This design was run with modified .lib files in place of the original ASAP7 PDK's. Gate delays, capacitances and power were changed (see the excerpt below), so these are not the results of the original ASAP7. The PDK's .lef, .gds and wire RC files are unchanged.

[config.mk]
export PLATFORM = asap7
export DESIGN_NAME = mips_exec_flat
export DESIGN_NICKNAME = d
export VERILOG_FILES = /design/src/rtl/mips_exec_pkg.sv /design/src/rtl/mips_exec_if.sv /design/src/rtl/mips_exec_alu4.sv /design/src/rtl/mips_exec.sv /design/src/flat_wrapper.sv
export SDC_FILE = /design/constraint.sdc
export NUM_CORES = 1
export LEC_CHECK = 0
export ABC_AREA = 1
export BUFFER_PORTS_ARGS = -buffer_cell BUFx4_ASAP7_75t_R
export CORE_ASPECT_RATIO = 1.25
export CORE_MARGIN = 2
export CORE_UTILIZATION = 60
export CORNER = TC
export DETAILED_ROUTE_END_ITERATION = 10
export GPL_TIMING_DRIVEN = 0
export PLACE_DENSITY = 0.8
export SLEW_MARGIN = 20
export SYNTH_ARGS = -nofsm -noshare
export SYNTH_HDL_FRONTEND = slang
export SYNTH_SLANG_ARGS = --single-unit
export TC_NLDM_LIB_FILES = /design/modified/asap7sc7p5t_AO_RVT_TT_nldm_211120.lib /design/modified/asap7sc7p5t_INVBUF_RVT_TT_nldm_220122.lib /design/modified/asap7sc7p5t_OA_RVT_TT_nldm_211120.lib /design/modified/asap7sc7p5t_SIMPLE_RVT_TT_nldm_211120.lib /design/modified/asap7sc7p5t_SEQ_RVT_TT_nldm_220123.lib
[constraint.sdc]
# times in ps, capacitances in fF
create_clock -name clk -period 715 [get_ports clk]
set_input_delay 143 -clock clk [delete_from_list [all_inputs] [get_ports clk]]
set_output_delay 143 -clock clk [all_outputs]
set_load 5 [all_outputs]
[src/rtl/mips_exec_pkg.sv]
// Shared definitions for the 4-bit execution unit: opcodes, FSM states and the
// instruction word layout.
package mips_exec_pkg;

    localparam logic [3:0] OP_ADD = 4'd0;
    localparam logic [3:0] OP_SUB = 4'd1;
    localparam logic [3:0] OP_AND = 4'd2;
    localparam logic [3:0] OP_OR  = 4'd3;
    localparam logic [3:0] OP_XOR = 4'd4;
    localparam logic [3:0] OP_NOR = 4'd5;
    localparam logic [3:0] OP_SLT = 4'd6;
    localparam logic [3:0] OP_SLL = 4'd7;
    localparam logic [3:0] OP_SRL = 4'd8;

    typedef enum logic [1:0] {
        ST_IDLE = 2'd0,
        ST_READ = 2'd1,
        ST_EXEC = 2'd2,
        ST_WB   = 2'd3
    } state_e;

    typedef struct packed {
        logic [3:0] op;
        logic [3:0] rd1;
        logic [3:0] rd2;
        logic [3:0] wr;
    } instr_t;

    // Register-file read with R0 hardwired to zero.
    function automatic logic [3:0] rf_read(input logic [15:0][3:0] rf, input logic [3:0] addr);
        return (addr == 4'd0) ? 4'd0 : rf[addr];
    endfunction

endpackage

[src/rtl/mips_exec_if.sv]
// Instruction handshake between the front-panel entry FSM (master) and the
// execution unit (slave).
interface mips_exec_if;
    logic [15:0] instruction;
    logic        start;
    logic        busy;
    logic        done;
    logic [3:0]  result;
    logic        overflow;

    modport master (output instruction, output start,
                    input busy, input done, input result, input overflow);
    modport slave  (input instruction, input start,
                    output busy, output done, output result, output overflow);
endinterface

[src/rtl/mips_exec_alu4.sv]
// Combinational 4-bit ALU; we_ok says whether the result may be written back.
module mips_alu4
    import mips_exec_pkg::*;
(
    input  logic [3:0] op,
    input  logic [3:0] a,
    input  logic [3:0] b,
    output logic [3:0] y,
    output logic       ovf,
    output logic       we_ok
);

    logic [3:0] y_s;
    logic       ovf_s;
    logic       valid_s;

    // Opcode decode and arithmetic; unknown opcodes behave as NOP.
    always_comb begin
        y_s     = 4'd0;
        ovf_s   = 1'b0;
        valid_s = 1'b1;
        case (op)
            OP_ADD: begin
                y_s   = a + b;
                ovf_s = (a[3] == b[3]) && (y_s[3] != a[3]);
            end
            OP_SUB: begin
                y_s   = a - b;
                ovf_s = (a[3] != b[3]) && (y_s[3] != a[3]);
            end
            OP_AND: y_s = a & b;
            OP_OR:  y_s = a | b;
            OP_XOR: y_s = a ^ b;
            OP_NOR: y_s = ~(a | b);
            OP_SLT: y_s = {3'b000, ($signed(a) < $signed(b))};
            OP_SLL: y_s = a << b[1:0];
            OP_SRL: y_s = a >> b[1:0];
            default: begin
                y_s     = 4'd0;
                ovf_s   = 1'b0;
                valid_s = 1'b0;
            end
        endcase
    end

    assign y     = y_s;
    assign ovf   = ovf_s;
    assign we_ok = valid_s & ~ovf_s;

endmodule

[src/rtl/mips_exec.sv]
// Execution unit: latches an instruction, reads two registers, runs the ALU
// and writes the result back over a fixed four-state sequence.
module mips_exec
    import mips_exec_pkg::*;
#(
    parameter bit RESET_IDENT = 1'b1
) (
    input  logic        clk,
    input  logic        rst_n,
    mips_exec_if.slave  bus,
    input  logic [3:0]  dbg_addr,
    output logic [3:0]  dbg_data
);

    state_e           state_q, state_d;
    instr_t           instr_q, instr_d;
    logic [3:0]       a_q, a_d, b_q, b_d;
    logic [3:0]       result_q, result_d;
    logic             ovf_q, ovf_d, we_q, we_d;
    logic             busy_q, busy_d, done_q, done_d;
    logic [15:0][3:0] rf_q, rf_d;
    logic [3:0]       alu_y_s;
    logic             alu_ovf_s, alu_we_s;

    function automatic logic [15:0][3:0] rf_init();
        logic [15:0][3:0] v;
        for (int i = 0; i < 16; i++) begin
            v[i] = RESET_IDENT ? 4'(i) : 4'd0;
        end
        return v;
    endfunction

    mips_alu4 u_alu (
        .op    (instr_q.op),
        .a     (a_q),
        .b     (b_q),
        .y     (alu_y_s),
        .ovf   (alu_ovf_s),
        .we_ok (alu_we_s)
    );

    // FSM state register.
    always_ff @(posedge clk or negedge rst_n) begin
        if (!rst_n) begin
            state_q <= ST_IDLE;
        end else begin
            state_q <= state_d;
        end
    end

    // Next-state logic: a start pulse is only honoured in IDLE.
    always_comb begin
        state_d = state_q;
        case (state_q)
            ST_IDLE: begin
                if (bus.start) state_d = ST_READ;
                else           state_d = ST_IDLE;
            end
            ST_READ: state_d = ST_EXEC;
            ST_EXEC: state_d = ST_WB;
            ST_WB:   state_d = ST_IDLE;
            default: state_d = ST_IDLE;
        endcase
    end

    // Output decode from the upcoming state so busy/done come straight off flops.
    always_comb begin
        busy_d = (state_d != ST_IDLE);
        done_d = (state_d == ST_WB);
    end

    // Datapath next values for each step of the sequence.
    always_comb begin
        instr_d  = instr_q;
        a_d      = a_q;
        b_d      = b_q;
        result_d = result_q;
        ovf_d    = ovf_q;
        we_d     = we_q;
        rf_d     = rf_q;
        case (state_q)
            ST_IDLE: begin
                if (bus.start) instr_d = instr_t'(bus.instruction);
                else           instr_d = instr_q;
            end
            ST_READ: begin
                a_d = rf_read(rf_q, instr_q.rd1);
                b_d = rf_read(rf_q, instr_q.rd2);
            end
            ST_EXEC: begin
                result_d = alu_y_s;
                ovf_d    = alu_ovf_s;
                we_d     = alu_we_s;
            end
            ST_WB: begin
                // R0 is never written, so it keeps its reset value of zero.
                if (we_q && (instr_q.wr != 4'd0)) rf_d[instr_q.wr] = result_q;
                else                              rf_d = rf_q;
            end
            default: rf_d = rf_q;
        endcase
    end

    // Datapath, register file and output registers.
    always_ff @(posedge clk or negedge rst_n) begin
        if (!rst_n) begin
            instr_q  <= '0;
            a_q      <= 4'd0;
            b_q      <= 4'd0;
            result_q <= 4'd0;
            ovf_q    <= 1'b0;
            we_q     <= 1'b0;
            busy_q   <= 1'b0;
            done_q   <= 1'b0;
            rf_q     <= rf_init();
        end else begin
            instr_q  <= instr_d;
            a_q      <= a_d;
            b_q      <= b_d;
            result_q <= result_d;
            ovf_q    <= ovf_d;
            we_q     <= we_d;
            busy_q   <= busy_d;
            done_q   <= done_d;
            rf_q     <= rf_d;
        end
    end

    assign bus.busy     = busy_q;
    assign bus.done     = done_q;
    assign bus.result   = result_q;
    assign bus.overflow = ovf_q;
    assign dbg_data     = rf_read(rf_q, dbg_addr);

endmodule
[src/flat_wrapper.sv]
// flat-port wrapper written by rule: the top's interface ports become plain ports
module mips_exec_flat import mips_exec_pkg::*;
#(
    parameter bit RESET_IDENT = 1'b1
)
  (clk, rst_n, dbg_addr, dbg_data, bus_instruction, bus_start, bus_busy, bus_done, bus_result, bus_overflow);
  mips_exec_if bus_i ();
  input  logic clk;
  input  logic rst_n;
  input  logic [3:0] dbg_addr;
  output logic [3:0] dbg_data;
  input wire logic [$bits(bus_i.instruction)-1:0] bus_instruction;
  input wire logic [$bits(bus_i.start)-1:0] bus_start;
  output wire logic [$bits(bus_i.busy)-1:0] bus_busy;
  output wire logic [$bits(bus_i.done)-1:0] bus_done;
  output wire logic [$bits(bus_i.result)-1:0] bus_result;
  output wire logic [$bits(bus_i.overflow)-1:0] bus_overflow;
  assign bus_i.instruction = bus_instruction;
  assign bus_i.start = bus_start;
  assign bus_busy = bus_i.busy;
  assign bus_done = bus_i.done;
  assign bus_result = bus_i.result;
  assign bus_overflow = bus_i.overflow;
  mips_exec #(.RESET_IDENT(RESET_IDENT)) u_core (.clk(clk), .rst_n(rst_n), .bus(bus_i), .dbg_addr(dbg_addr), .dbg_data(dbg_data));
endmodule
[asap7_excerpts/config.mk]
# Some lines of asap7/config.mk
# A value set with ?= is a default, which the design's own settings replace.
export DONT_USE_CELLS          = *x1p*_ASAP7* *xp*_ASAP7*
export DONT_USE_CELLS          += SDF* ICG*
export IO_PLACER_H             ?= M4
export IO_PLACER_V             ?= M5
export MIN_ROUTING_LAYER       ?= M2
export MIN_CLK_ROUTING_LAYER   ?= M4
export MAX_ROUTING_LAYER       ?= M7
[asap7_excerpts/tech.lef]
# Some lines of asap7/lef/asap7_tech_1x_201209.lef
LAYER M1
  TYPE ROUTING ;
  DIRECTION VERTICAL ;
  PITCH 0.036 ;
  WIDTH 0.018 ;
END M1
LAYER M2
  TYPE ROUTING ;
  DIRECTION HORIZONTAL ;
  WIDTH 0.018 ;
  PITCH 0.045 0.036 ;
END M2
LAYER M3
  TYPE ROUTING ;
  DIRECTION VERTICAL ;
  PITCH 0.036 ;
  WIDTH 0.018 ;
END M3
LAYER M4
  TYPE ROUTING ;
  DIRECTION HORIZONTAL ;
  PITCH 0.048 ;
  WIDTH 0.024 ;
END M4
LAYER M5
  TYPE ROUTING ;
  DIRECTION VERTICAL ;
  PITCH 0.048 ;
  WIDTH 0.024 ;
END M5
LAYER M6
  TYPE ROUTING ;
  DIRECTION HORIZONTAL ;
  PITCH 0.064 ;
  WIDTH 0.032 ;
END M6
LAYER M7
  TYPE ROUTING ;
  DIRECTION VERTICAL ;
  PITCH 0.064 ;
  WIDTH 0.032 ;
  TYPE ROUTING ;
  DIRECTION VERTICAL ;
END M7
# Some lines of asap7/lef/asap7sc7p5t_28_R_1x_220121a.lef
SITE asap7sc7p5t
  CLASS CORE ;
  SIZE 0.054 BY 0.270 ;
END asap7sc7p5t
[asap7_excerpts/setRC.tcl]
# Some lines of asap7/setRC.tcl
# Resistance in kohm and capacitance in fF, per um of wire. Final timing uses extracted values instead.
set_layer_rc -layer M2 -resistance 4.62311E-02 -capacitance 1.84542E-01
set_layer_rc -layer M3 -resistance 3.63251E-02 -capacitance 1.53955E-01
set_layer_rc -layer M4 -resistance 2.03083E-02 -capacitance 1.89434E-01
set_layer_rc -layer M5 -resistance 1.93005E-02 -capacitance 1.71593E-01
set_layer_rc -layer M6 -resistance 1.18619E-02 -capacitance 1.76146E-01
set_layer_rc -layer M7 -resistance 1.25311E-02 -capacitance 1.47030E-01
set_wire_rc -signal -resistance 3.23151E-02 -capacitance 1.73323E-01
set_wire_rc -clock -resistance 5.13971E-02 -capacitance 1.44549E-01
[asap7_excerpts/modified/cells.lib]
/* modified .lib (not the original values) */
/* Excerpt of the modified library that the flow read. Cells: for some kinds of gate, the type with
   the most total area after synthesis of run 1. Some cells of the worst setup path after synthesis
   of run 1 are included. Some of that path's arcs have their delay table, with only the index
   points near the path's slews and loads. Further tables are examples, with their first few index
   points only. Units and nominal conditions, the same in each file, are given once. Everything else
   is left out. */
/* /design/modified/asap7sc7p5t_AO_RVT_TT_nldm_211120.lib (modified) */
library (asap7sc7p5t_AO_RVT_TT_nldm_211120) {
  delay_model : table_lookup;
  capacitive_load_unit (1,ff);
  leakage_power_unit : "1pW";
  time_unit : "1ps";
  voltage_unit : "1V";
  nom_voltage : 0.7;
  lu_table_template (delay_template_7x7_x1) {
    variable_1 : input_net_transition;
    variable_2 : total_output_net_capacitance;
  }
  power_lut_template (power_template_7x7_x1) {
    variable_1 : input_transition_time;
    variable_2 : total_output_net_capacitance;
  }
  cell (AOI21x1_ASAP7_75t_R) {
    area : 0.11664;
    leakage_power () {
      value : 204.404;
    }
    pin (Y) {
      direction : output;
      function : "(!A1 * !B) + (!A2 * !B)";
      timing () {
        related_pin : "A1";
        timing_sense : negative_unate;
        timing_type : combinational;
        cell_fall (delay_template_7x7_x1) {
          index_1 ("10, 20, 40");
          index_2 ("0.36, 0.72, 1.44");
          values ( \
            "7.22605, 8.15544, 9.92741", \
            "9.25404, 10.4605, 12.6449", \
            "11.8581, 13.535, 16.4748" \
          );
        }
      }
      internal_power () {
        related_pin : "B";
        when : "(!A1 * !A2)";
        rise_power (power_template_7x7_x1) {
          index_1 ("5, 10");
          index_2 ("0.36, 0.72, 1.44");
          values ( \
            "0.17756, 0.180323, 0.183694", \
            "0.173538, 0.176975, 0.180083" \
          );
        }
      }
    }
    pin (A1) {
      direction : input;
      capacitance : 1.07914;
    }
    pin (A2) {
      direction : input;
      capacitance : 0.93439;
    }
    pin (B) {
      direction : input;
      capacitance : 1.10034;
    }
  }
}
/* /design/modified/asap7sc7p5t_INVBUF_RVT_TT_nldm_220122.lib (modified) */
library (asap7sc7p5t_INVBUF_RVT_TT_nldm_211120) {
  lu_table_template (delay_template_7x7_x1) {
    variable_1 : input_net_transition;
    variable_2 : total_output_net_capacitance;
  }
  cell (BUFx4f_ASAP7_75t_R) {
    area : 0.11664;
    pin (Y) {
      direction : output;
      function : "A";
      timing () {
        related_pin : "A";
        timing_sense : positive_unate;
        timing_type : combinational;
        cell_rise (delay_template_7x7_x1) {
          index_1 ("5, 10");
          index_2 ("2.88, 5.76, 11.52");
          values ( \
            "24.3485, 29.1857, 38.1273", \
            "26.8481, 31.7707, 40.7228" \
          );
        }
      }
    }
    pin (A) {
      direction : input;
      capacitance : 1.02427;
    }
  }
  cell (BUFx6f_ASAP7_75t_R) {
    area : 0.1458;
    leakage_power () {
      value : 572.981;
    }
    pin (Y) {
      direction : output;
      function : "A";
    }
    pin (A) {
      direction : input;
      capacitance : 1.22693;
    }
  }
  cell (INVx1_ASAP7_75t_R) {
    area : 0.04374;
    leakage_power () {
      value : 95.1554;
    }
    pin (Y) {
      direction : output;
      function : "!A";
    }
    pin (A) {
      direction : input;
      capacitance : 0.570334;
    }
  }
  cell (INVx2_ASAP7_75t_R) {
    area : 0.05832;
    pin (Y) {
      direction : output;
      function : "!A";
      timing () {
        related_pin : "A";
        timing_sense : negative_unate;
        timing_type : combinational;
        cell_fall (delay_template_7x7_x1) {
          index_1 ("20, 40");
          index_2 ("1.44, 2.88, 5.76");
          values ( \
            "8.15583, 11.0308, 15.3907", \
            "10.7098, 14.6835, 20.5968" \
          );
        }
      }
    }
    pin (A) {
      direction : input;
      capacitance : 1.09739;
    }
  }
}
/* /design/modified/asap7sc7p5t_OA_RVT_TT_nldm_211120.lib (modified) */
library (asap7sc7p5t_OA_RVT_TT_nldm_211120) {
  lu_table_template (delay_template_7x7_x1) {
    variable_1 : input_net_transition;
    variable_2 : total_output_net_capacitance;
  }
  cell (OA21x2_ASAP7_75t_R) {
    area : 0.10206;
    pin (Y) {
      direction : output;
      function : "(A1 * B) + (A2 * B)";
      timing () {
        related_pin : "A1";
        timing_sense : positive_unate;
        timing_type : combinational;
        cell_rise (delay_template_7x7_x1) {
          index_1 ("40, 80");
          index_2 ("1.44, 2.88");
          values ( \
            "43.989, 49.1659", \
            "54.7285, 60.0446" \
          );
        }
      }
    }
    pin (A1) {
      direction : input;
      capacitance : 0.565778;
    }
    pin (A2) {
      direction : input;
      capacitance : 0.596589;
    }
    pin (B) {
      direction : input;
      capacitance : 0.584107;
    }
  }
  cell (OAI21x1_ASAP7_75t_R) {
    area : 0.11664;
    leakage_power () {
      value : 217.132;
    }
    pin (Y) {
      direction : output;
      function : "(!A1 * !A2) + (!B)";
    }
    pin (A1) {
      direction : input;
      capacitance : 1.13465;
    }
    pin (A2) {
      direction : input;
      capacitance : 0.971547;
    }
    pin (B) {
      direction : input;
      capacitance : 1.2757;
    }
  }
}
/* /design/modified/asap7sc7p5t_SIMPLE_RVT_TT_nldm_211120.lib (modified) */
library (asap7sc7p5t_SIMPLE_RVT_TT_nldm_211120) {
  lu_table_template (delay_template_7x7_x1) {
    variable_1 : input_net_transition;
    variable_2 : total_output_net_capacitance;
  }
  power_lut_template (power_template_7x7_x1) {
    variable_1 : input_transition_time;
    variable_2 : total_output_net_capacitance;
  }
  cell (AND2x2_ASAP7_75t_R) {
    area : 0.08748;
    leakage_power () {
      value : 351.997;
    }
    pin (Y) {
      direction : output;
      function : "(A * B)";
      timing () {
        related_pin : "A";
        timing_sense : positive_unate;
        timing_type : combinational;
        cell_rise (delay_template_7x7_x1) {
          index_1 ("5, 10");
          index_2 ("1.44, 2.88, 5.76");
          values ( \
            "18.6405, 22.0778, 28.0498", \
            "19.8025, 23.2294, 29.2244" \
          );
        }
      }
    }
    pin (A) {
      direction : input;
      capacitance : 0.483326;
    }
    pin (B) {
      direction : input;
      capacitance : 0.526322;
    }
  }
  cell (FAx1_ASAP7_75t_R) {
    area : 0.20412;
    leakage_power () {
      value : 252.505;
    }
    pin (CON) {
      direction : output;
      function : "(!A * !B) + (!A * !CI) + (!B * !CI)";
      timing () {
        related_pin : "A";
        timing_sense : negative_unate;
        timing_type : combinational;
        cell_rise (delay_template_7x7_x1) {
          index_1 ("5, 10, 20");
          index_2 ("0.72, 1.44");
          values ( \
            "22.3437, 28.8981", \
            "24.2049, 30.8218", \
            "27.5351, 34.1438" \
          );
        }
      }
    }
    pin (SN) {
      direction : output;
      function : "(A * B * !CI) + (A * !B * CI) + (!A * B * CI) + (!A * !B * !CI)";
    }
    pin (A) {
      direction : input;
      capacitance : 1.64426;
    }
    pin (B) {
      direction : input;
      capacitance : 1.79704;
    }
    pin (CI) {
      direction : input;
      capacitance : 1.34501;
    }
  }
  cell (NAND2x1_ASAP7_75t_R) {
    area : 0.08748;
    leakage_power () {
      value : 200.718;
    }
    pin (Y) {
      direction : output;
      function : "(!A) + (!B)";
    }
    pin (A) {
      direction : input;
      capacitance : 0.782245;
    }
    pin (B) {
      direction : input;
      capacitance : 0.782361;
    }
  }
  cell (NAND2x2_ASAP7_75t_R) {
    area : 0.1458;
    pin (Y) {
      direction : output;
      function : "(!A) + (!B)";
      timing () {
        related_pin : "B";
        timing_sense : negative_unate;
        timing_type : combinational;
        cell_rise (delay_template_7x7_x1) {
          index_1 ("10, 20");
          index_2 ("5.76, 11.52, 23.04");
          values ( \
            "25.1813, 40.3737, 70.3589", \
            "29.8698, 44.996, 75.1669" \
          );
        }
      }
    }
    pin (A) {
      direction : input;
      capacitance : 1.51842;
    }
    pin (B) {
      direction : input;
      capacitance : 1.61122;
    }
  }
  cell (NOR2x1_ASAP7_75t_R) {
    area : 0.08748;
    leakage_power () {
      value : 129.659;
    }
    pin (Y) {
      direction : output;
      function : "(!A * !B)";
      timing () {
        related_pin : "A";
        timing_sense : negative_unate;
        timing_type : combinational;
        cell_rise (delay_template_7x7_x1) {
          index_1 ("5, 10");
          index_2 ("0.72, 1.44");
          values ( \
            "12.3449, 16.0767", \
            "14.3448, 18.1061" \
          );
        }
      }
      internal_power () {
        related_pin : "B";
        rise_power (power_template_7x7_x1) {
          index_1 ("5, 10");
          index_2 ("0.72, 1.44");
          values ( \
            "0.155095, 0.158135", \
            "0.150178, 0.154855" \
          );
        }
      }
    }
    pin (A) {
      direction : input;
      capacitance : 1.01137;
    }
    pin (B) {
      direction : input;
      capacitance : 1.02735;
    }
  }
  cell (OR3x1_ASAP7_75t_R) {
    area : 0.08748;
    leakage_power () {
      value : 212.391;
    }
    pin (Y) {
      direction : output;
      function : "(A) + (B) + (C)";
      timing () {
        related_pin : "A";
        timing_sense : positive_unate;
        timing_type : combinational;
        cell_rise (delay_template_7x7_x1) {
          index_1 ("5, 10");
          index_2 ("0.72, 1.44, 2.88");
          values ( \
            "16.7639, 20.6199, 27.9477", \
            "18.8753, 22.724, 30.0633" \
          );
        }
      }
    }
    pin (A) {
      direction : input;
      capacitance : 0.496868;
    }
    pin (B) {
      direction : input;
      capacitance : 0.464572;
    }
    pin (C) {
      direction : input;
      capacitance : 0.464812;
    }
  }
  cell (TIEHIx1_ASAP7_75t_R) {
    area : 0.04374;
    leakage_power () {
      value : 1.13988;
    }
    pin (H) {
      direction : output;
      function : "1";
    }
  }
  cell (XOR2x2_ASAP7_75t_R) {
    area : 0.16038;
    leakage_power () {
      value : 521.663;
    }
    pin (Y) {
      direction : output;
      function : "(A * !B) + (!A * B)";
      timing () {
        related_pin : "A";
        timing_sense : positive_unate;
        timing_type : combinational;
        when : "!B";
        cell_rise (delay_template_7x7_x1) {
          index_1 ("5, 10, 20");
          index_2 ("1.44, 2.88, 5.76");
          values ( \
            "19.0378, 22.2665, 27.8", \
            "20.0348, 23.2613, 28.7947", \
            "21.8833, 25.0948, 30.6089" \
          );
        }
      }
    }
    pin (A) {
      direction : input;
      capacitance : 0.672211;
    }
    pin (B) {
      direction : input;
      capacitance : 0.709583;
    }
  }
}
/* /design/modified/asap7sc7p5t_SEQ_RVT_TT_nldm_220123.lib (modified) */
library (asap7sc7p5t_SEQ_RVT_TT_nldm_220123) {
  lu_table_template (delay_template_7x7) {
    variable_1 : input_net_transition;
    variable_2 : total_output_net_capacitance;
  }
  power_lut_template (passive_power_template_7x1) {
    variable_1 : input_transition_time;
  }
  cell (DFFASRHQNx1_ASAP7_75t_R) {
    area : 0.37908;
    leakage_power () {
      value : 470.345;
    }
    pin (QN) {
      direction : output;
      function : "IQN";
      timing () {
        related_pin : "CLK";
        timing_sense : non_unate;
        timing_type : rising_edge;
        cell_rise (delay_template_7x7) {
          index_1 ("5, 10");
          index_2 ("0.72, 1.44, 2.88");
          values ( \
            "42.5674, 46.8723, 53.9513", \
            "43.9989, 48.3023, 55.3862" \
          );
        }
      }
    }
    pin (CLK) {
      direction : input;
      capacitance : 0.430496;
      internal_power () {
        when : "(!D * !RESETN * !SETN * !QN)";
        rise_power (passive_power_template_7x1) {
          index_1 ("5, 10, 20");
          values ( \
            "0.19492, 0.192799, 0.189236" \
          );
        }
      }
    }
    pin (D) {
      direction : input;
      capacitance : 0.522361;
    }
    pin (RESETN) {
      direction : input;
      capacitance : 0.688005;
    }
    pin (SETN) {
      direction : input;
      capacitance : 1.00389;
    }
    ff (IQN,IQNN) {
      clear : "!SETN";
      clocked_on : "CLK";
      next_state : "!D";
      preset : "!RESETN";
    }
  }
}
The following results are with the modified .lib, not the original.
Use of the excerpt's cells after synthesis of run 1:

Cells by type
* DFFASRHQNx1: number 94, area 35.634 µm²
* AOI21x1: number 123, area 14.347 µm²
* NOR2x1: number 118, area 10.323 µm²
* NAND2x1: number 56, area 4.899 µm²
* INVx1: number 100, area 4.374 µm²
* AND2x2: number 42, area 3.674 µm²
* OAI21x1: number 25, area 2.916 µm²
* BUFx6f: number 12, area 1.750 µm²
* OA21x2: number 17, area 1.735 µm²
* INVx2: number 13, area 0.758 µm²
* XOR2x2: number 4, area 0.642 µm²
* FAx1: number 3, area 0.612 µm²
* OR3x1: number 7, area 0.612 µm²
* BUFx4f: number 5, area 0.583 µm²
* NAND2x2: number 3, area 0.437 µm²
* TIEHIx1: number 1, area 0.044 µm²
* other types (17): number 208, area 22.512 µm²
* all cells: number 831, area 105.851 µm²

Worst setup path after synthesis of run 1, arc by arc:

Ideal clock, no wire load.

* path type: input -> output
* arrival at the input port: 143.0 ps

Arc by arc
* BUFx4f: arc A to Y, transitions rise to rise, input transition 0.0 ps, output load 5.76 fF, arc delay 26.6 ps, output arrival 169.6 ps
* INVx2: arc A to Y, transitions rise to fall, input transition 24.7 ps, output load 5.65 fF, arc delay 16.4 ps, output arrival 186.0 ps
* NAND2x2: arc B to Y, transitions fall to rise, input transition 19.9 ps, output load 8.33 fF, arc delay 36.6 ps, output arrival 222.6 ps
* OA21x2: arc A1 to Y, transitions rise to rise, input transition 59.1 ps, output load 1.07 fF, arc delay 47.7 ps, output arrival 270.3 ps
* AOI21x1: arc A1 to Y, transitions rise to fall, input transition 16.8 ps, output load 1.17 fF, arc delay 11.0 ps, output arrival 281.4 ps
* AOI22x1: arc A2 to Y, transitions fall to rise, input transition 12.6 ps, output load 0.57 fF, arc delay 11.1 ps, output arrival 292.5 ps
* INVx1: arc A to Y, transitions rise to fall, input transition 13.9 ps, output load 5.00 fF, arc delay 19.6 ps, output arrival 312.1 ps

* data arrival time: 312.1 ps
* data required time: 572.0 ps
* path slack: 259.9 ps

The following results are with the modified .lib, not the original.
==> impl_results.md, run 1 <==
- Worst-margin pin slew: 97.1 ps
- Drt initial violations: 160
- Worst path slowest cell: OA21x2
- Largest stage delay on the critical path: 51 ps
- Crit path capture type: primary output
- Die height: 18.9 um
- Fin. max-slew vios: 0
- Highest Clock Rate: 1960 MHz
- Clock buffer depth: 2
- DP HPWL: 2.04 mm
- Sink Count: 94
- Post-cts repair resize count: 0
- Post-CTS setup buffer count: 0
- Via density: 7.33
- DR WL M3: 1.37 mm
- Synth area leader: DFFASRHQNx1
- Status: complete, no violations
- Number of port buffers: 30
- Wirelength per Cell: 2.37 um
- Layout Nets: 993
- Period utilization: 0.713
- CP top delay family: buffers and inverters
- Max-cap check violation count: 0
- Fin crit period: 510 ps
- Pleak: 141 nW
- RSZ-0062 raised after global routing: false
- Clock share of power: 0.083
- Grt ovf: 0
- Ys flop type: DFFASRHQNx1
- Routed Wire Length: 2.56 mm
- DRC errors left: 0
- Hold WS: 58.2 ps
- Core ar.: 172 um2
- M2 WL: 843 um
- M4 routed WL: 281 um
- Num ports: 34
- Skew-Pair Late Insertion Delay: 105 ps
- Ys async rst share: 1.00
- Yosys warnings: 1
- Synth Register Bits: 94
- Area of the mapped netlist: 106 um2
- CTS Root Cell: BUFx4
- DR pass1 iterations: 4
- Critical path type: primary input to primary output
- Die X: 15.9 um
- Max-slew headroom: 0.697
- Register area share after synthesis: 0.337
- PD cells: 8280 nW/um2
- Mean post-synth cell area: 0.127 um2
- Layout cell share with drive strength beyond 1: 0.192
- Post-CTS Hold Fix Bufs: 0
- Site Rows: 54
- Area delta synth->final: 12.4%
- Final Hold Viols: 0
- Post-synth cell types: 33
- N_diodes: 0
- First-pass GRT wire length: 3.85 mm
- Sw frac: 0.561
- Final setup skew: 7.82 ps
- Switching power: 0.000552 W
- CP max FO: 9
- Worst-path cell chain: BUFx4f -> INVx2 -> NAND2x2 -> OA21x2 -> AOI21x1 -> AOI22x1 -> INVx1 -> BUFx4
- Clock transition at the registers of the reported paths: 42 ps
- Worst Path Arrival: 367 ps
- Internal cell power: 0.000432 W
- Via count: 7921
- VDD IR max: 2.32 mV
- Number of setup violations in the final report: 0
- CTS H-tree lvls: 3
- GRT Util Overall: 0.103
- Vias in the first global route: 6914
- Synth Instances: 831
- Sequential power share: 0.265
- Share of the synthesized area in the top cell type: 0.337
- TritonCTS buffer count: 9
- Buf/Inv on CP: 4
- Required time of the worst setup path: 572 ps
- Worst R2R Setup Slack: 381 ps
- HP Class: primary input to asynchronous set/reset pin
- Routability congestion estimate: 0.622
- Setup TNS: 0 ps
- Fillers: 987
- Largest cells by area after synthesis: DFFASRHQNx1 34%, AOI21x1 14%, NOR2x1 9.8%
- CTS tree: done
- Die ar.: 299 um2
- Antenna-violating nets left: 0
- Critical Path Source Type: primary input
- Largest net degree at the start of global routing: 35
- Starting Density: 0.614
- Logic pwr share: 0.652
[layer usage]
metal  up-vias  global-route usage  share of wire
M1        2902                   -              -
M2        4378               0.221           0.33
M3         580               0.229           0.53
M4          59              0.0268           0.11
M5           2              0.0232          0.025
M6           0                   0              0
M7           -                   0              0
[Yosys cell counts (2+ instances only)]
| master | instances |
|---|---|
| BUFx4f | 5 |
| AOI21x1 | 123 |
| INVx1 | 100 |
| INVx2 | 13 |
| AO21x1 | 107 |
| BUFx12f | 6 |
| FAx1 | 3 |
| XOR2x2 | 4 |
| AO221x1 | 11 |
| AND3x4 | 4 |
| XNOR2x2 | 2 |
| BUFx3 | 13 |
| AOI22x1 | 26 |
| DFFASRHQNx1 | 94 |
| OR3x1 | 7 |
| NAND2x1 | 56 |
| BUFx6f | 12 |
| AOI211x1 | 3 |
| NOR2x1 | 118 |
| AO21x2 | 2 |
| AND3x1 | 15 |
| NAND2x2 | 3 |
| OAI21x1 | 25 |
| OA21x2 | 17 |
| AND2x2 | 42 |
| BUFx2 | 13 |
[worst paths after layout]
| path | endpoint | cells after the start | start |
|---|---|---|---|
| min in group clk | u_core.rf_q[19] | 1 | u_core.bus.result[3] |
| max | dbg_data[0] | 8 | dbg_addr[1] |
| max reg2reg | u_core.bus.result[3] | 10 | u_core.b_q[0] |
| max in group asynchronous | u_core.rf_q[13] | 3 | rst_n |
| min | u_core.rf_q[46] | 1 | rst_n |
| min reg2reg | u_core.rf_q[19] | 1 | u_core.bus.result[3] |
[flip-flops by register name, indices dropped and copies added (netlist names)]
| register | count |
|---|---|
| u_core.b_q | 4 |
| u_core.state_q | 2 |
| u_core.instr_q | 16 |
| u_core.bus.result | 4 |
| u_core.rf_q | 60 |
| u_core.a_q | 4 |
| u_core.bus.overflow | 1 |
| u_core.bus.busy | 1 |
| u_core.we_q | 1 |
| u_core.bus.done | 1 |
[worst reg2reg max path, stage by stage (launching register included)]
cell	delay [ps]
DFFASRHQNx1	54
BUFx6f	36
NOR2x1	37
INVx1	20
FAx1	27
FAx1	47
INVx1	20
XOR2x2	32
AOI211x1	15
AND2x2	24
AOI21x1	9
[cells in the final DEF (no fill, tap or decap), drive strengths merged]
master,instances
AND2,42
AND3,19
AND4,1
AO21,109
AO221,11
AO31,1
AOI21,123
AOI211,3
AOI22,26
AOI221,1
BUF,93
CKINVDC,2
DFFASRHQN,94
FA,3
INV,117
NAND2,59
NAND3,1
NOR2,118
OA21,17
OAI21,25
OR3,7
TIEHI,94
XNOR2,2
XOR2,4
[cell families (layout without fill, tap and decap cells)]
family	after synthesis	count (layout)	synth area share
adders and majority gates	3	3	0.00579
and+or+nand+nor	247	247	0.211
other	1	94	0.000413
AOI/OAI and AO/OA	316	316	0.330
buffers and inverters	164	212	0.107
DFF	94	94	0.337
xor gates and xnor gates	6	6	0.00909
[metrics by stage]
step	cell area (um2)	power, W	setup slack (ps)	utilization	cells
2_1_floorplan	110	0.000782	260	-	924
3_3_place_gp	116	0.000891	208	0.674	1062
3_5_place_dp	117	0.000897	208	0.678	1064
4_1_cts	119	0.000978	208	0.690	1080
5_1_grt	119	0.00102	198	0.690	1080
6_report	119	0.000985	205	0.690	1080
[area by class of cell]
type | instances | area, um2 | area share
multi-input combinational | 572 | 58.8 | 0.494
sequential | 94 | 35.6 | 0.300
inverter | 114 | 5.23 | 0.0440
clock inverter | 5 | 0.904 | 0.00760
tie | 94 | 4.11 | 0.0346
tap | 108 | 3.15 | 0.0265
clock buffer | 11 | 1.17 | 0.00980
timing repair buffer | 32 | 3.83 | 0.0322
buffer | 50 | 6.11 | 0.0513
[power by group through the flow]
| stage | logic (W) | registers [W] | clock network, W |
|---|---|---|---|
| 6_report | 0.000641 | 0.000261 | 0.0000817 |
| 3_3_place_gp | 0.000627 | 0.000264 | 0 |
| 5_1_grt | 0.000667 | 0.000266 | 0.0000872 |
| 4_1_cts | 0.000635 | 0.000260 | 0.0000822 |
| 2_1_floorplan | 0.000541 | 0.000241 | 0 |
| 3_5_place_dp | 0.000633 | 0.000264 | 0 |
No activity file was read; power rests on OpenSTA's default activity.
==> inputs of run 2 (changes only) <==
Settings changed: ABC_AREA 1 to 0, CORE_UTILIZATION 60 to 56, PLACE_DENSITY 0.8 to 0.79.
Clock period 715 ps to 422 ps, I/O delays scaled along.
The following results are with the modified .lib, not the original.
==> run 2 against run 1 <==
  * The run now ends with setup timing unresolved
  * Non-clock buffer count increased by 34
  * Hold slack got worse by 52 ps
  * Total power increased by 71%
  * Worst setup slack got worse by 210 ps
  * Clock power increased by 77%
  * Final area decreased by 1.9%
  * Combinational power increased by 76%
  * Critical endpoint unchanged
  * Clock skew increased by 1.7 ps
  * Die area increased by 1.8%
==> impl_results.md, run 2 <==
- Final worst setup slack: -4.62 ps
- Max reg flops: 60
- Synth Instances: 801
- Worst Path Arrival: 342 ps
- DRC errors left: 0
- Largest net degree at the start of global routing: 35
- Via count: 8451
- Wirelength per Cell: 2.45 um
- Core ar.: 177 um2
- VDD IR max: 3.46 mV
- DR pass1 iterations: 4
- Worst-margin pin slew: 139 ps
- DR WL M3: 1.44 mm
- Number of port buffers: 32
- Vias in the first global route: 7338
- Largest cells by area after synthesis: DFFASRHQNx1 35%, OA211x2 10%, NAND2x1 9.6%
- Synth Register Bits: 94
- Yosys warnings: 1
- Fin. max-slew vios: 0
- CTS tree: done
- Mean post-synth cell area: 0.126 um2
- Non-Filler Instances: 1073
- Max-slew headroom: 0.565
- GRT Util Overall: 0.101
- Pleak: 144 nW
- Number of setup violations in the final report: 4
- Hold WS: 6.43 ps
- Routed Wire Length: 2.63 mm
- Ys flop type: DFFASRHQNx1
- HP Class: primary input to register
- Failing checks: setup timing
- Die height: 19.0 um
- Via density: 7.88
- Synth area leader: DFFASRHQNx1
- Post-synth cell types: 37
- Top-count cell post-synth: NAND2x1
- CTS H-tree lvls: 3
- Num ports: 34
- Commonest cells in the netlist: 111 x NAND2x1, 94 x DFFASRHQNx1, 90 x OA211x2, 82 x INVx1, 73 x OA21x2
- Die X: 16.0 um
- Regs by FF count: u_core.rf_q x60, u_core.instr_q x16
- Required time of the worst setup path: 338 ps
- Antenna-violating nets left: 0
- Routability congestion estimate: 0.616
- Layout cell share with drive strength beyond 1: 0.355
- Share of the synthesized area in the top cell type: 0.353
- PD cells: 14400 nW/um2
- Register area share after synthesis: 0.353
- Clock transition at the registers of the reported paths: 48 ps
- Clock buffer depth: 2
- Fillers: 1006
- Period utilization: 1.01
- Starting Density: 0.570
- Ys async rst share: 1.00
- DP HPWL: 2.01 mm
- Biggest register: u_core.rf_q
- Max-cap check violation count: 0
- Drt initial violations: 286
- Die ar.: 305 um2
- N_diodes: 0
- M4 routed WL: 293 um
- Area delta synth->final: 15.5%
- Status: finished, violations left
- Layout Nets: 984
- Critical Path Source Type: primary input
- Footprint of the multi-input gates: 56.3 um2
- Commonest non-fill, non-tap cell in the layout: NAND2x1
- CP max FO: 10
- TritonCTS buffer count: 9
- Final Hold Viols: 0
- Sink Count: 94
- M2 WL: 826 um
- Fin crit period: 427 ps
- CTS Root Cell: BUFx4
- Critical path type: primary input to primary output
- Skew-Pair Late Insertion Delay: 108 ps
- RSZ-0062 raised after global routing: true
- Final setup skew: 9.55 ps
- First-pass GRT wire length: 3.96 mm
- Highest Clock Rate: 2340 MHz
- Most frequent cells in the layout: 111 x NAND2x1, 94 x DFFASRHQNx1, 94 x TIEHIx1, 90 x OA211x2, 81 x INVx1
- Area of the mapped netlist: 101 um2
- Crit path capture type: primary output
- Grt ovf: 0
- Reg area: 35.6 um2
- Site Rows: 55
- Dpl cells: 1038
[run 2: cell type report]
| class | instances | share of cell area |
|---|---|---|
| Multi-Input combinational cell | 560 | 0.482 |
| Sequential cell | 94 | 0.305 |
| Timing Repair Buffer | 61 | 0.0553 |
| Buffer | 55 | 0.0436 |
| Tie cell | 94 | 0.0352 |
| Inverter | 83 | 0.0315 |
| Tap cell | 110 | 0.0275 |
| Clock inverter | 7 | 0.0117 |
| Clock buffer | 9 | 0.00787 |
[run 2: layer usage]
layer  vias up  part of all wire  track usage
M6           0                 0            0
M7           -                 0            0
M3         693              0.55        0.237
M4          81              0.11       0.0183
M5           0             0.028       0.0197
M2        4656              0.31        0.211
M1        3021                 -            -
[run 2: path summary, 6_finish.rpt]
check                                          from              endpoint  slack (ps)  cells after the start
worst min-delay path             bus_instruction[7]     u_core.instr_q[7]           6                      2
worst max-delay path                    dbg_addr[0]           dbg_data[0]          -5                      6
max in group asynchronous                     rst_n       u_core.rf_q[60]         261                      3
worst max register to register        u_core.b_q[0]  u_core.bus.result[2]          30                      8
min in group asynchronous                     rst_n    u_core.instr_q[11]          21                      2
worst min register to register  u_core.bus.overflow   u_core.bus.overflow          59                      2
[run 2: through the flow]
step	instance area [um2]	utilization	power, W	setup slack [ps]	TNS, ps
after floorplan	105	-	0.00130	12.2	0
after global placement	112	0.630	0.00148	-68.0	-278
after detailed placement	112	0.634	0.00149	-68.0	-278
after CTS	116	0.656	0.00165	-3.51	-6.01
after global routing	117	0.659	0.00174	-11.8	-45.3
final	117	0.659	0.00168	-4.62	-14.3
[run 2: kinds of logic after synthesis]
group | Yosys count | synth area share
adders and majority gates | 4 | 0.00736
buffers and inverters | 146 | 0.0901
xor gates and xnor gates | 6 | 0.00952
and+or+nand+nor | 286 | 0.253
AOI/OAI and AO/OA | 264 | 0.287
DFF | 94 | 0.353
other | 1 | 0.000433
[run 2: power breakdown]
group / internal (W) / leakage [nW] / switching [W]
registers: 0.000293 / 24.4 / 0.000108
logic: 0.000515 / 116 / 0.000618
clock network: 0.0000447 / 3.38 / 0.000101
total: 0.000853 / 144 / 0.000827
[run 2: worst max-delay path, stage by stage]
cell and delay, ps:
BUFx3 39, BUFx3 55, OA211x2 53, OR3x1 42, AO32x1 33, BUFx6f 32
[run 2: timing repair]
action / in CTS / in global routing
setup buffers: 16 / 6
pin swaps: 30 / 9
gates cloned: 1 / 0
hold buffers: 1 / 3
resized for setup: 20 / 1
hold endpoints to repair: 6 / 3
endpoints found under the setup margin: 7 / 10
==> inputs of run 3 (changes only) <==
Clock period 422 ps to 349 ps, I/O delays scaled along.
The following results are with the modified .lib, not the original.
==> run 3 against run 2 <==
  * The flow still finishes with violations (setup timing)
  * Clock power grew 28%
  * Core utilization grew 1.9 points
  * Worst setup slack lost 56 ps
  * Critical path depth shrank 1
  * Critical endpoint unchanged
  * Via count grew 1.4%
  * Final cell count grew 2.9%
  * First-iteration DRC count grew 13%
  * Combinational power grew 27%
  * Global-route usage grew 0.24 points
  * Routed wire length grew 2.0%
  * Largest cell class unchanged
==> impl_results.md, run 3 (synthesis gave the netlist of run 2 again) <==
- Status: finished, violations left
- Failing checks: setup timing
- Die X: 16.0 um
- Fin crit period: 410 ps
- TritonCTS buffer count: 9
- Crit path capture type: primary output
- Max reg flops: 60
- Worst Path Arrival: 340 ps
- Final setup skew: 9.98 ps
- Layout cell share with drive strength beyond 1: 0.381
- Final worst setup slack: -60.9 ps
- Commonest non-fill, non-tap cell in the layout: NAND2x1
- Setup TNS: -239 ps
- PD cells: 17500 nW/um2
- Clock transition at the registers of the reported paths: 47 ps
- Wirelength per Cell: 2.43 um
- Max-slew headroom: 0.616
- Max-cap check violation count: 0
- Antenna-violating nets left: 0
- Number of port buffers: 32
- Routability congestion estimate: 0.615
- Via count: 8569
- Clock buffer depth: 2
- CTS H-tree lvls: 3
- Period utilization: 1.17
- Die height: 19.0 um
- Layout Nets: 1015
- CTS tree: done
- Critical Path Source Type: register
- Biggest register: u_core.rf_q
- Drt initial violations: 323
- Pre-CTS setup slack: -116 ps
- Number of setup violations in the final report: 5
- Grt ovf: 0
- Die ar.: 305 um2
- Hold WS: 4.45 ps
- VDD IR max: 4.11 mV
- GR Util M2: 0.205
- Routed Wire Length: 2.69 mm
- Total power: 0.00210 W
- GR Util M4: 0.0163
- Fin. max-slew vios: 0
- Area delta synth->final: 18.8%
- Busiest grt layer: M3
- Regs by FF count: u_core.rf_q x60, u_core.instr_q x16
- Worst-margin pin slew: 123 ps
- N_diodes: 0
- Largest net degree at the start of global routing: 38
- RSZ-0062 raised after global routing: true
- Most frequent cells in the layout: 111 x NAND2x1, 94 x DFFASRHQNx1, 94 x TIEHIx1, 90 x OA211x2, 76 x INVx1
- Site Rows: 55
- Vias in the first global route: 7523
- Pleak: 151 nW
- Num ports: 34
- Highest Clock Rate: 2440 MHz
- Starting Density: 0.570
- Critical path type: register to primary output
- DR pass1 iterations: 4
- HP Class: primary input to asynchronous set/reset pin
- CTS Root Cell: BUFx4
- DRC errors left: 0
- CP max FO: 2
- GR Util M3: 0.243
- DP HPWL: 1.98 mm
- Skew-Pair Late Insertion Delay: 107 ps
- First-pass GRT wire length: 4.04 mm
- Sink Count: 94
- Final Hold Viols: 0
- Required time of the worst setup path: 279 ps
- Via density: 7.76
- GRT Util Overall: 0.104
- Core ar.: 177 um2
==> run 3: changes by cell type in the layout (fill, tap and decap cells not counted), moves of 2 or more <==
cell / before / now
BUFx2: 43 / 50
BUFx3: 29 / 49
BUFx6f: 10 / 14
CKINVDCx5p33: 2 / 0
CKINVDCx6p67: 0 / 2
INVx1: 81 / 76
INVx2: 1 / 6
==> run 3: timing repair <==
item / 4_1_cts / 5_1_grt
endpoints found under the setup margin: 34 / 15
hold endpoints to repair: 43 / 0
hold buffers: 17 / 0
gates cloned: 1 / 0
setup buffers: 33 / 7
gates resized for setup: 33 / 3
pin swaps: 40 / 15
==> run 3: final timing paths <==
| check | start | depth (start not counted) | slack, ps | endpoint |
|---|---|---|---|---|
| hold reg to reg | u_core.bus.overflow | 2 | 58 | u_core.bus.overflow |
| hold / removal | rst_n | 2 | 4 | u_core.instr_q[14] |
| setup reg to reg | u_core.b_q[0] | 8 | -6 | u_core.bus.result[2] |
| min in group clk | bus_start | 2 | 13 | u_core.state_q[0] |
| max in group asynchronous | rst_n | 4 | 135 | u_core.rf_q[54] |
| setup / recovery | u_core.rf_q[20] | 5 | -61 | dbg_data[0] |
==> run 3: where the power goes <==
group | switching [W] | internal, W | total (W)
sequential | 0.000124 | 0.000354 | 0.000479
combinational | 0.000772 | 0.000662 | 0.00143
clock | 0.000129 | 0.0000572 | 0.000186
total | 0.00102 | 0.00107 | 0.00210
==> run 3: critical path: stages (launching register included) <==
cell and delay, ps:
DFFASRHQNx1 58, NAND2x1 13, OA211x2 53, OR3x1 40, AO32x1 36, BUFx12f 33
==> run 3: cell type report <==
class	instances	area, um2
flip-flops and latches	94	35.6
tie cells	94	4.11
plain buffers	55	5.44
repair buffers	92	9.23
well taps	110	3.21
clock inverters	7	1.50
fillers	1004	57.1
multi-input cells	560	56.3
inverters	83	3.75
clock buffers	9	0.919
==> run 3: routing by layer <==
metal  vias to the layer above  routed length [um]
M6                           0                   0
M1                        3083                   -
M4                         102                 300
M5                           0                 119
M7                           -                   0
M3                         738                1470
M2                        4646                 796
==> run 3: stage by stage <==
| step | util | cell area (um2) | instances |
|---|---|---|---|
| CTS | 0.675 | 120 | 1099 |
| global placement | 0.632 | 112 | 1036 |
| detailed placement | 0.636 | 113 | 1038 |
| floorplan | - | 105 | 894 |
| global route | 0.678 | 120 | 1104 |
| finish | 0.678 | 120 | 1104 |
